## src/rtl/mem_arbiter_if.sv

```systemverilog
// Cache/RAM bus bundle for mem_arbiter: icache and dcache request ports plus the RAM port.
// slave is the arbiter's view; master is the surrounding system (caches and RAM model).
interface mem_arbiter_if;
    logic        iREN;
    logic [31:0] iaddr;
    logic        iwait;
    logic [31:0] iload;

    logic        dREN;
    logic        dWEN;
    logic [31:0] daddr;
    logic [31:0] dstore;
    logic        dwait;
    logic [31:0] dload;

    logic        ramREN;
    logic        ramWEN;
    logic [31:0] ramaddr;
    logic [31:0] ramstore;
    logic [31:0] ramload;
    logic [1:0]  ramstate;

    logic        arb_err;

    modport slave (
        input  iREN, iaddr, dREN, dWEN, daddr, dstore, ramload, ramstate,
        output iwait, iload, dwait, dload, ramREN, ramWEN, ramaddr, ramstore, arb_err
    );

    modport master (
        output iREN, iaddr, dREN, dWEN, daddr, dstore, ramload, ramstate,
        input  iwait, iload, dwait, dload, ramREN, ramWEN, ramaddr, ramstore, arb_err
    );
endinterface

```

## src/rtl/mem_arbiter.sv

```systemverilog
// Two-port (icache/dcache) single-RAM arbiter, one word per grant, sticky fault on RAM error or busy timeout.
// Define MEM_ARBITER_STATS_EN to add the icount/dcount completed-transfer counters.
module mem_arbiter #(
    parameter int unsigned BUSY_LIMIT = 255
) (
    input logic           CLK,
    input logic           nRST,
    mem_arbiter_if.slave  bus
`ifdef MEM_ARBITER_STATS_EN
    ,
    output logic [31:0]   icount,
    output logic [31:0]   dcount
`endif
);

    localparam int CNT_W = (BUSY_LIMIT > 255) ? $clog2(BUSY_LIMIT + 1) : 8;

    localparam logic [1:0] RS_BUSY   = 2'd1;
    localparam logic [1:0] RS_ACCESS = 2'd2;
    localparam logic [1:0] RS_ERROR  = 2'd3;

    localparam logic GRANT_I = 1'b0;
    localparam logic GRANT_D = 1'b1;

    typedef enum logic [1:0] {IDLE, DGRANT, IGRANT, FAULT} state_t;

    state_t           state, state_nx;
    logic             last_grant, last_grant_nx;
    logic [CNT_W-1:0] busy_cnt, busy_cnt_nx;
    logic             d_req;

    assign d_req = bus.dREN | bus.dWEN;

    // NOTE: state registers use non-blocking assignments so every flop samples pre-edge values.
    always_ff @(posedge CLK or negedge nRST) begin
        if (!nRST) begin
            state      <= IDLE;
            last_grant <= GRANT_I;
            busy_cnt   <= '0;
        end else begin
            state      <= state_nx;
            last_grant <= last_grant_nx;
            busy_cnt   <= busy_cnt_nx;
        end
    end

    // NOTE: every output and next-state value gets a default first so no path infers a latch.
    always_comb begin
        state_nx      = state;
        last_grant_nx = last_grant;
        busy_cnt_nx   = busy_cnt;
        bus.iwait     = 1'b1;
        bus.iload     = '0;
        bus.dwait     = 1'b1;
        bus.dload     = '0;
        bus.ramREN    = 1'b0;
        bus.ramWEN    = 1'b0;
        bus.ramaddr   = '0;
        bus.ramstore  = '0;
        bus.arb_err   = 1'b0;

        unique case (state)
            IDLE: begin
                busy_cnt_nx = '0;
                // D loses only when it just had the bus and I is waiting.
                if (d_req && !(last_grant == GRANT_D && bus.iREN)) begin
                    state_nx = DGRANT;
                end else if (bus.iREN) begin
                    state_nx = IGRANT;
                end
            end

            DGRANT: begin
                if (!d_req) begin
                    state_nx = IDLE;
                end else begin
                    bus.ramWEN   = bus.dWEN;
                    bus.ramREN   = ~bus.dWEN;
                    bus.ramaddr  = bus.daddr;
                    bus.ramstore = bus.dstore;
                    if (bus.ramstate == RS_ERROR) begin
                        state_nx = FAULT;
                    end else if (bus.ramstate == RS_ACCESS) begin
                        bus.dwait     = 1'b0;
                        bus.dload     = bus.dWEN ? '0 : bus.ramload;
                        state_nx      = IDLE;
                        last_grant_nx = GRANT_D;
                    end else if (bus.ramstate == RS_BUSY) begin
                        if (busy_cnt == CNT_W'(BUSY_LIMIT - 1)) state_nx = FAULT;
                        else busy_cnt_nx = busy_cnt + CNT_W'(1);
                    end
                end
            end

            IGRANT: begin
                if (!bus.iREN) begin
                    state_nx = IDLE;
                end else begin
                    bus.ramREN  = 1'b1;
                    bus.ramaddr = bus.iaddr;
                    if (bus.ramstate == RS_ERROR) begin
                        state_nx = FAULT;
                    end else if (bus.ramstate == RS_ACCESS) begin
                        bus.iwait     = 1'b0;
                        bus.iload     = bus.ramload;
                        state_nx      = IDLE;
                        last_grant_nx = GRANT_I;
                    end else if (bus.ramstate == RS_BUSY) begin
                        if (busy_cnt == CNT_W'(BUSY_LIMIT - 1)) state_nx = FAULT;
                        else busy_cnt_nx = busy_cnt + CNT_W'(1);
                    end
                end
            end

            FAULT: begin
                bus.arb_err = 1'b1;
            end

            default: state_nx = FAULT;
        endcase
    end

`ifdef MEM_ARBITER_STATS_EN
    logic d_done, i_done;

    assign d_done = (state == DGRANT) && d_req    && (bus.ramstate == RS_ACCESS);
    assign i_done = (state == IGRANT) && bus.iREN && (bus.ramstate == RS_ACCESS);

    always_ff @(posedge CLK or negedge nRST) begin
        if (!nRST) begin
            icount <= '0;
            dcount <= '0;
        end else begin
            if (i_done) icount <= icount + 32'd1;
            if (d_done) dcount <= dcount + 32'd1;
        end
    end
`endif

endmodule

```

## src/flat_wrapper.sv

```systemverilog
// flat-port wrapper written by rule: the top's interface ports become plain ports
module mem_arbiter_flat 
#(
    parameter int unsigned BUSY_LIMIT = 255
)
  (CLK, nRST, bus_iREN, bus_iaddr, bus_dREN, bus_dWEN, bus_daddr, bus_dstore, bus_ramload, bus_ramstate, bus_iwait, bus_iload, bus_dwait, bus_dload, bus_ramREN, bus_ramWEN, bus_ramaddr, bus_ramstore, bus_arb_err);
  mem_arbiter_if bus_i ();
  input logic CLK;
  input logic nRST;
  input wire logic [$bits(bus_i.iREN)-1:0] bus_iREN;
  input wire logic [$bits(bus_i.iaddr)-1:0] bus_iaddr;
  input wire logic [$bits(bus_i.dREN)-1:0] bus_dREN;
  input wire logic [$bits(bus_i.dWEN)-1:0] bus_dWEN;
  input wire logic [$bits(bus_i.daddr)-1:0] bus_daddr;
  input wire logic [$bits(bus_i.dstore)-1:0] bus_dstore;
  input wire logic [$bits(bus_i.ramload)-1:0] bus_ramload;
  input wire logic [$bits(bus_i.ramstate)-1:0] bus_ramstate;
  output wire logic [$bits(bus_i.iwait)-1:0] bus_iwait;
  output wire logic [$bits(bus_i.iload)-1:0] bus_iload;
  output wire logic [$bits(bus_i.dwait)-1:0] bus_dwait;
  output wire logic [$bits(bus_i.dload)-1:0] bus_dload;
  output wire logic [$bits(bus_i.ramREN)-1:0] bus_ramREN;
  output wire logic [$bits(bus_i.ramWEN)-1:0] bus_ramWEN;
  output wire logic [$bits(bus_i.ramaddr)-1:0] bus_ramaddr;
  output wire logic [$bits(bus_i.ramstore)-1:0] bus_ramstore;
  output wire logic [$bits(bus_i.arb_err)-1:0] bus_arb_err;
  assign bus_i.iREN = bus_iREN;
  assign bus_i.iaddr = bus_iaddr;
  assign bus_i.dREN = bus_dREN;
  assign bus_i.dWEN = bus_dWEN;
  assign bus_i.daddr = bus_daddr;
  assign bus_i.dstore = bus_dstore;
  assign bus_i.ramload = bus_ramload;
  assign bus_i.ramstate = bus_ramstate;
  assign bus_iwait = bus_i.iwait;
  assign bus_iload = bus_i.iload;
  assign bus_dwait = bus_i.dwait;
  assign bus_dload = bus_i.dload;
  assign bus_ramREN = bus_i.ramREN;
  assign bus_ramWEN = bus_i.ramWEN;
  assign bus_ramaddr = bus_i.ramaddr;
  assign bus_ramstore = bus_i.ramstore;
  assign bus_arb_err = bus_i.arb_err;
  mem_arbiter #(.BUSY_LIMIT(BUSY_LIMIT)) u_core (.CLK(CLK), .nRST(nRST), .bus(bus_i));
endmodule
```

## config.mk

```make
export PLATFORM = asap7
export DESIGN_NAME = mem_arbiter_flat
export DESIGN_NICKNAME = d
export VERILOG_FILES = /design/src/rtl/mem_arbiter_if.sv /design/src/rtl/mem_arbiter.sv /design/src/flat_wrapper.sv
export SDC_FILE = /design/constraint.sdc
export NUM_CORES = 1
export LEC_CHECK = 0
export BUFFER_PORTS_ARGS = -buffer_cell BUFx2_ASAP7_75t_R
export CORE_AREA = 1 1 7.1 13.3
export CORNER = TC
export DETAILED_ROUTE_END_ITERATION = 12
export DIE_AREA = 0 0 8.1 14.3
export PLACE_DENSITY = 0.94
export REMOVE_ABC_BUFFERS = 1
export SETUP_SLACK_MARGIN = 15.0
export SKIP_CTS_REPAIR_TIMING = 1
export SYNTH_ARGS = -nofsm -noshare
export SYNTH_HDL_FRONTEND = slang
export SYNTH_SLANG_ARGS = --single-unit
```

## constraint.sdc

```tcl
# times in ps, capacitances in fF
create_clock -name CLK -period 635 [get_ports CLK]
set_clock_uncertainty 15 [all_clocks]
set_input_delay 31.75 -clock CLK [delete_from_list [all_inputs] [get_ports CLK]]
set_output_delay 31.75 -clock CLK [all_outputs]
set_load 2 [all_outputs]
```

==> impl_metrics.csv, run 1 <==
group,metric,value,unit
global_route,grt_use_total,11.4,%
timing,worst_pin_slew,209,ps
timing,fin_crit_sh,72.4,%
critical_path,required,588,ps
timing,setup_tns,0,ps
floorplan,core_area,73.5,um2
floorplan,initial_core_util,35.7,%
critical_path,start_kind,"register",
synthesis,async_flop_share,100,%
route,firstDrtPassIters,4,
route,routed_via_density,5.99,
floorplan,fp.dieW,8.10,um
synthesis,synth_ff_type,"DFFASRHQNx1",
route,wl_per_cell,1.94,um
synthesis,yosysUniqueCellTypes,28,
finish,mostFrequentLayoutCells,"270 x BUFx2, 67 x AND2x2, 39 x AND3x1",
synthesis,synthesis.instances,240,
synthesis,synth_top_area_share,22.3,%
clocking,clockBufferDepth,2,
synthesis,yosys_warnings,1,
global_route,grt_pass1_vias,3331,
synthesis,syn_area,26.3,um2
timing,fin_ws,175,ps
critical_path,worstSetupPathType,"reg2out",
route,vias,3555,
global_route,grt_max_degree,68,
pwr,p_leak,47.4,nW
floorplan,rows,45,
pwr,power_density,5490,nW/um2
floorplan,dieHeight,14.3,um
critical_path,crit_buf_inv,3,
clocking,cts_root_buf,"BUFx4",
synthesis,yosysTopAreaCell,"AND2x2",
critical_path,crit_slowest_cell,"AND3x1",
synthesis,avgSynthCellArea,0.109,um2
timing,rsz0062_at_grt,"false",
global_route,grt.overflow.total,0,
flow_run,max_cap_violations,0,
synthesis,ys_ff_latch,11,
clocking,htree_num_levels,1,
clocking,clock_latency,48,ps
route,routed_wl,1150,um
placement,post-place-ws,235,ps
placement,dp_hpwl,999,um
critical_path,crit_family,"simple AND/OR/NAND/NOR gates",
timing,hold_viol_final,0,
timing,setup_violations,0,
finish,nets,639,
timing,max_freq,2.18,GHz
timing,slew_headroom,34.7,%
global_route,grt_pass1_wl,1700,um
placement,portBuffers,267,
clocking,cts_tree,"built",
finish,layout_commonest_cell,"BUFx2",
floorplan,design.portCount,268,
placement,place.gp.congestion,0.637,
floorplan,fp.dieArea,116,um2
finish,layout-drive-gt1-share,71.6,%
route,drt-initial-drc-count,45,
synthesis,ys_seq_area_share,15.9,%
clocking,cts.sinks,11,
route,final_antenna_net_count,0,
critical_path,crit_arrival,413,ps
synthesis,synthTopCellsByArea,"AND2x2 22%, AO22x1 16%, DFFASRHQNx1 16%",
critical_path,crit_top_cell,"AND3x1",
critical_path,crit_chain,"INVx1 -> AND3x1 -> BUFx3 -> AND3x1 -> BUFx2",
finish,area_growth,80.9,%
finish,n_antenna_cell,0,
worst_hold_path,hold_class,"in2reg",
timing,drv_slew,0,
clocking,clkTransAtPathRegs,16,ps
critical_path,end_kind,"output port",
route,drc,0,
timing,layout_min_cycle_time,460,ps
pwr,ir_drop,1.72,mV
critical_path,crit_path_max_incr_delay,112,ps
clocking,cts_buffers,3,
run_status,status,"finished clean",
critical_path,critPathMaxFanout,39,
==> report_power, final <==
| part | switching, W | internal (W) |
|---|---|---|
| Combinational | 0.000101 | 0.0000953 |
| Clock | 0.00000734 | 0.0000151 |
| Sequential | 0.0000146 | 0.0000271 |
==> logic make-up (layout without fill, tap and decap cells) <==
logic type | Yosys count | count (layout) | synth area share (%)
DFF | 11 | 11 | 15.9
other | 1 | 11 | 0.167
AOI/OAI and AO/OA | 60 | 60 | 27.9
buffers and inverters | 35 | 288 | 10.4
and+or+nand+nor | 132 | 132 | 45.0
xor gates and xnor gates | 1 | 1 | 0.611
==> final timing paths <==
| kind | cells past startpoint | from | end | slack [ps] |
|---|---|---|---|---|
| min reg2reg | 1 | u_core.last_grant$_DFFE_PN0P_ | u_core.last_grant$_DFFE_PN0P_ | 44 |
| min in group asynchronous | 4 | nRST | u_core.busy_cnt[1]$_DFFE_PN0P_ | 15 |
| max | 5 | u_core.state[1]$_DFFE_PN0P_ | bus_iload[9] | 175 |
| min | 3 | bus_ramstate[0] | u_core.state[0]$_DFFE_PN0P_ | 6 |
| max reg2reg | 5 | u_core.state[1]$_DFFE_PN0P_ | u_core.state[1]$_DFFE_PN0P_ | 278 |
| max in group asynchronous | 4 | nRST | u_core.state[1]$_DFFE_PN0P_ | 575 |
==> synthesized netlist by cell type, types with 2 or more instances <==
cell / count
OR2x2: 2
OA21x2: 7
AND3x1: 39
AO21x1: 5
AND5x1: 2
AND2x2: 67
AO22x1: 33
BUFx2: 20
OAI21x1: 7
AOI22x1: 2
INVx1: 11
OR3x1: 8
DFFASRHQNx1: 11
NOR2x1: 7
OR4x1: 3
OA211x2: 3
AOI21x1: 2
==> per-layer routing <==
metal | global-route usage [%] | part of all wire (%) | vias to the layer above | wire, um
M2 | 22.0 | 31 | 1681 | 362
M6 | 0 | 0 | 0 | 0
M5 | 2.78 | 4.7 | 2 | 54
M7 | 0 | 0 | - | 0
M4 | 10.8 | 24 | 77 | 274
M3 | 21.0 | 40 | 437 | 461
M1 | - | - | 1358 | -
==> area by class of cell <==
type                       instances  area (um2)
tie                               11       0.481
timing repair buffer             272        19.9
tap                               90        2.62
sequential                        11        4.17
clock buffer                       4       0.510
inverter                          12       0.554
fill                             388        26.0
multi-input combinational        193        19.3
==> tightest hold or removal path: cells and delay by family <==
kind            cells  cell delay, ps
compound gates      2              35
buf+inv             1              16
==> stage by stage <==
stage          cell area, um2  std cells  power [W]  hold slack [ps]  util (%)
3_3_place_gp             46.8        586   0.000236             20.9      63.7
4_1_cts                  47.3        590   0.000261            -32.2      64.3
5_1_grt                  47.5        593   0.000271             6.92      64.6
2_1_floorplan            24.5        227   0.000169            -4.41         -
3_5_place_dp             46.8        586   0.000238             21.5      63.7
6_report                 47.5        593   0.000261             5.66      64.6
==> registers in the layout (all words and copies together) (netlist names) <==
signal	cells
u_core.last_grant	1
u_core.busy_cnt	8
u_core.state	2
No activity file was read; power rests on OpenSTA's default activity.
==> run 2: changes to the inputs <==
--- a/config.mk
+++ b/config.mk
@@ -6,11 +6,11 @@
 export NUM_CORES = 1
 export LEC_CHECK = 0
 export BUFFER_PORTS_ARGS = -buffer_cell BUFx2_ASAP7_75t_R
-export CORE_AREA = 1 1 7.1 13.3
+export CORE_AREA = 1 1 7.3 13.6
 export CORNER = TC
 export DETAILED_ROUTE_END_ITERATION = 12
-export DIE_AREA = 0 0 8.1 14.3
-export PLACE_DENSITY = 0.94
+export DIE_AREA = 0 0 8.3 14.6
+export PLACE_DENSITY = 0.9
 export REMOVE_ABC_BUFFERS = 1
 export SETUP_SLACK_MARGIN = 15.0
 export SKIP_CTS_REPAIR_TIMING = 1
==> constraint.sdc (replaced) <==
# times in ps, capacitances in fF
create_clock -name CLK -period 470 [get_ports CLK]
set_clock_uncertainty 15 [all_clocks]
set_input_delay 23.5 -clock CLK [delete_from_list [all_inputs] [get_ports CLK]]
set_output_delay 23.5 -clock CLK [all_outputs]
set_load 2 [all_outputs]
==> impl_metrics.csv, run 2 (synthesis results as in run 1) <==
group,metric,value,unit
pwr,power_density,7350,nW/um2
clocking,cts_buffers,3,
timing,fin_crit_sh,84.4,%
timing,slew_headroom,57.5,%
timing,drv_slew,0,
worst_hold_path,hold_class,"in2reg",
critical_path,start_kind,"register",
floorplan,fp.dieW,8.30,um
placement,place.gp.congestion,0.673,
finish,final_util,61.2,%
floorplan,initial_core_util,33.8,%
floorplan,dieHeight,14.6,um
critical_path,critPathMaxFanout,58,
clocking,cts_tree,"built",
route,final_antenna_net_count,0,
route,routed_wl,1210,um
timing,max_freq,2.52,GHz
route,vias,3599,
placement,portBuffers,267,
finish,fin_area,47.6,um2
route,routed_via_density,6.04,
global_route,grt.overflow.total,0,
critical_path,crit_chain,"INVx1 -> AND3x1 -> BUFx6f -> AND2x2 -> INVx1 -> BUFx2",
placement,dp_hpwl,1070,um
global_route,grt_use_total,11.9,%
critical_path,crit_family,"flip-flops",
timing,rsz0062_at_grt,"false",
finish,mostFrequentLayoutCells,"271 x BUFx2, 67 x AND2x2, 39 x AND3x1",
finish,n_antenna_cell,0,
floorplan,design.portCount,268,
floorplan,rows,46,
finish,largest_register,"u_core.busy_cnt",
finish,n_fill_cell,426,
floorplan,core_area,77.8,um2
run_status,status,"finished clean",
finish,layout_commonest_cell,"BUFx2",
finish,layout-drive-gt1-share,71.6,%
critical_path,crit_buf_inv,4,
clocking,clkTransAtPathRegs,15,ps
timing,setup_violations,0,
pwr,ir_drop,1.66,mV
flow_run,max_cap_violations,0,
pwr,p_total,0.000350,W
clocking,clockBufferDepth,2,
finish,reg_top3,"u_core.busy_cnt: 8 flops, u_core.state: 2 flops, u_core.last_grant: 1 flops",
clocking,cts.sinks,11,
clocking,cts_root_buf,"BUFx4",
critical_path,end_kind,"output port",
route,wl_per_cell,2.04,um
critical_path,crit_slowest_cell,"DFFASRHQNx1",
floorplan,fp.dieArea,121,um2
pwr,p_leak,47.5,nW
critical_path,ff2ff_setup_slack,129,ps
global_route,grt_pass1_vias,3717,
timing,hold_viol_final,0,
clocking,clock_latency,48,ps
critical_path,crit_top_cell,"INVx1",
global_route,grt_max_degree,68,
placement,place_area,47.0,um2
finish,largest_register_ffs,8,
finish,nets,640,
critical_path,crit_arrival,358,ps
clocking,htree_num_levels,1,
route,drt-initial-drc-count,42,
critical_path,crit_path_max_incr_delay,99,ps
finish,area_growth,81.2,%
route,firstDrtPassIters,4,
critical_path,required,432,ps
route,drc,0,
timing,worst_pin_slew,136,ps
timing,layout_min_cycle_time,396,ps
global_route,grt_pass1_wl,1810,um
critical_path,worstSetupPathType,"reg2out",
run 2: per-layer routing:
layer / routed length, um / track usage [%] / vias to the layer above / part of all wire, %
M7: 0 / 0 / - / 0
M6: 0 / 0 / 0 / 0
M5: 150 / 7.46 / 2 / 12
M4: 213 / 10.2 / 172 / 18
M3: 538 / 23.2 / 400 / 44
M2: 311 / 17.9 / 1665 / 26
M1: - / - / 1360 / -
run 2: final timing paths:
kind	start	endpoint	cells past startpoint
hold / removal	bus_ramstate[0]	u_core.state[0]$_DFFE_PN0P_	3
setup reg to reg	u_core.state[0]$_DFFE_PN0P_	u_core.state[1]$_DFFE_PN0P_	6
min in group asynchronous	nRST	u_core.busy_cnt[1]$_DFFE_PN0P_	4
setup / recovery	u_core.state[1]$_DFFE_PN0P_	bus_iwait	6
max in group asynchronous	nRST	u_core.state[1]$_DFFE_PN0P_	4
hold reg to reg	u_core.last_grant$_DFFE_PN0P_	u_core.last_grant$_DFFE_PN0P_	1
run 2: per-stage QoR:
stage | setup WS [ps] | TNS, ps | hold WS [ps] | cells
after detailed placement | 129 | 0 | 13.0 | 589
after floorplan | -1.04 | -33.2 | -12.7 | 227
after global routing | 61.4 | 0 | 1.64 | 596
final | 73.6 | 0 | 0.877 | 596
after global placement | 138 | 0 | 13.0 | 589
after CTS | 81.2 | 0 | -39.3 | 593
run 2: tightest hold or removal path, delay by kind of cell:
kind | cells | cell delay, ps
AOI/OAI and AO/OA | 2 | 38
buffers and inverters | 1 | 16
run 2: cell type report:
| cell class | count | area [um2] | share of cell area [%] |
|---|---|---|---|
| timing repair buffer | 273 | 20.0 | 42.0 |
| inverter | 12 | 0.554 | 1.16 |
| tie | 11 | 0.481 | 1.01 |
| sequential | 11 | 4.17 | 8.76 |
| tap | 92 | 2.68 | 5.64 |
| clock buffer | 4 | 0.379 | 0.797 |
| multi-input combinational | 193 | 19.3 | 40.6 |
run 2: report_power, final:
part / switching, W / internal (W)
registers: 0.0000202 / 0.0000366
logic: 0.000141 / 0.000129
clock network: 0.00000946 / 0.0000135
total: 0.000171 / 0.000179
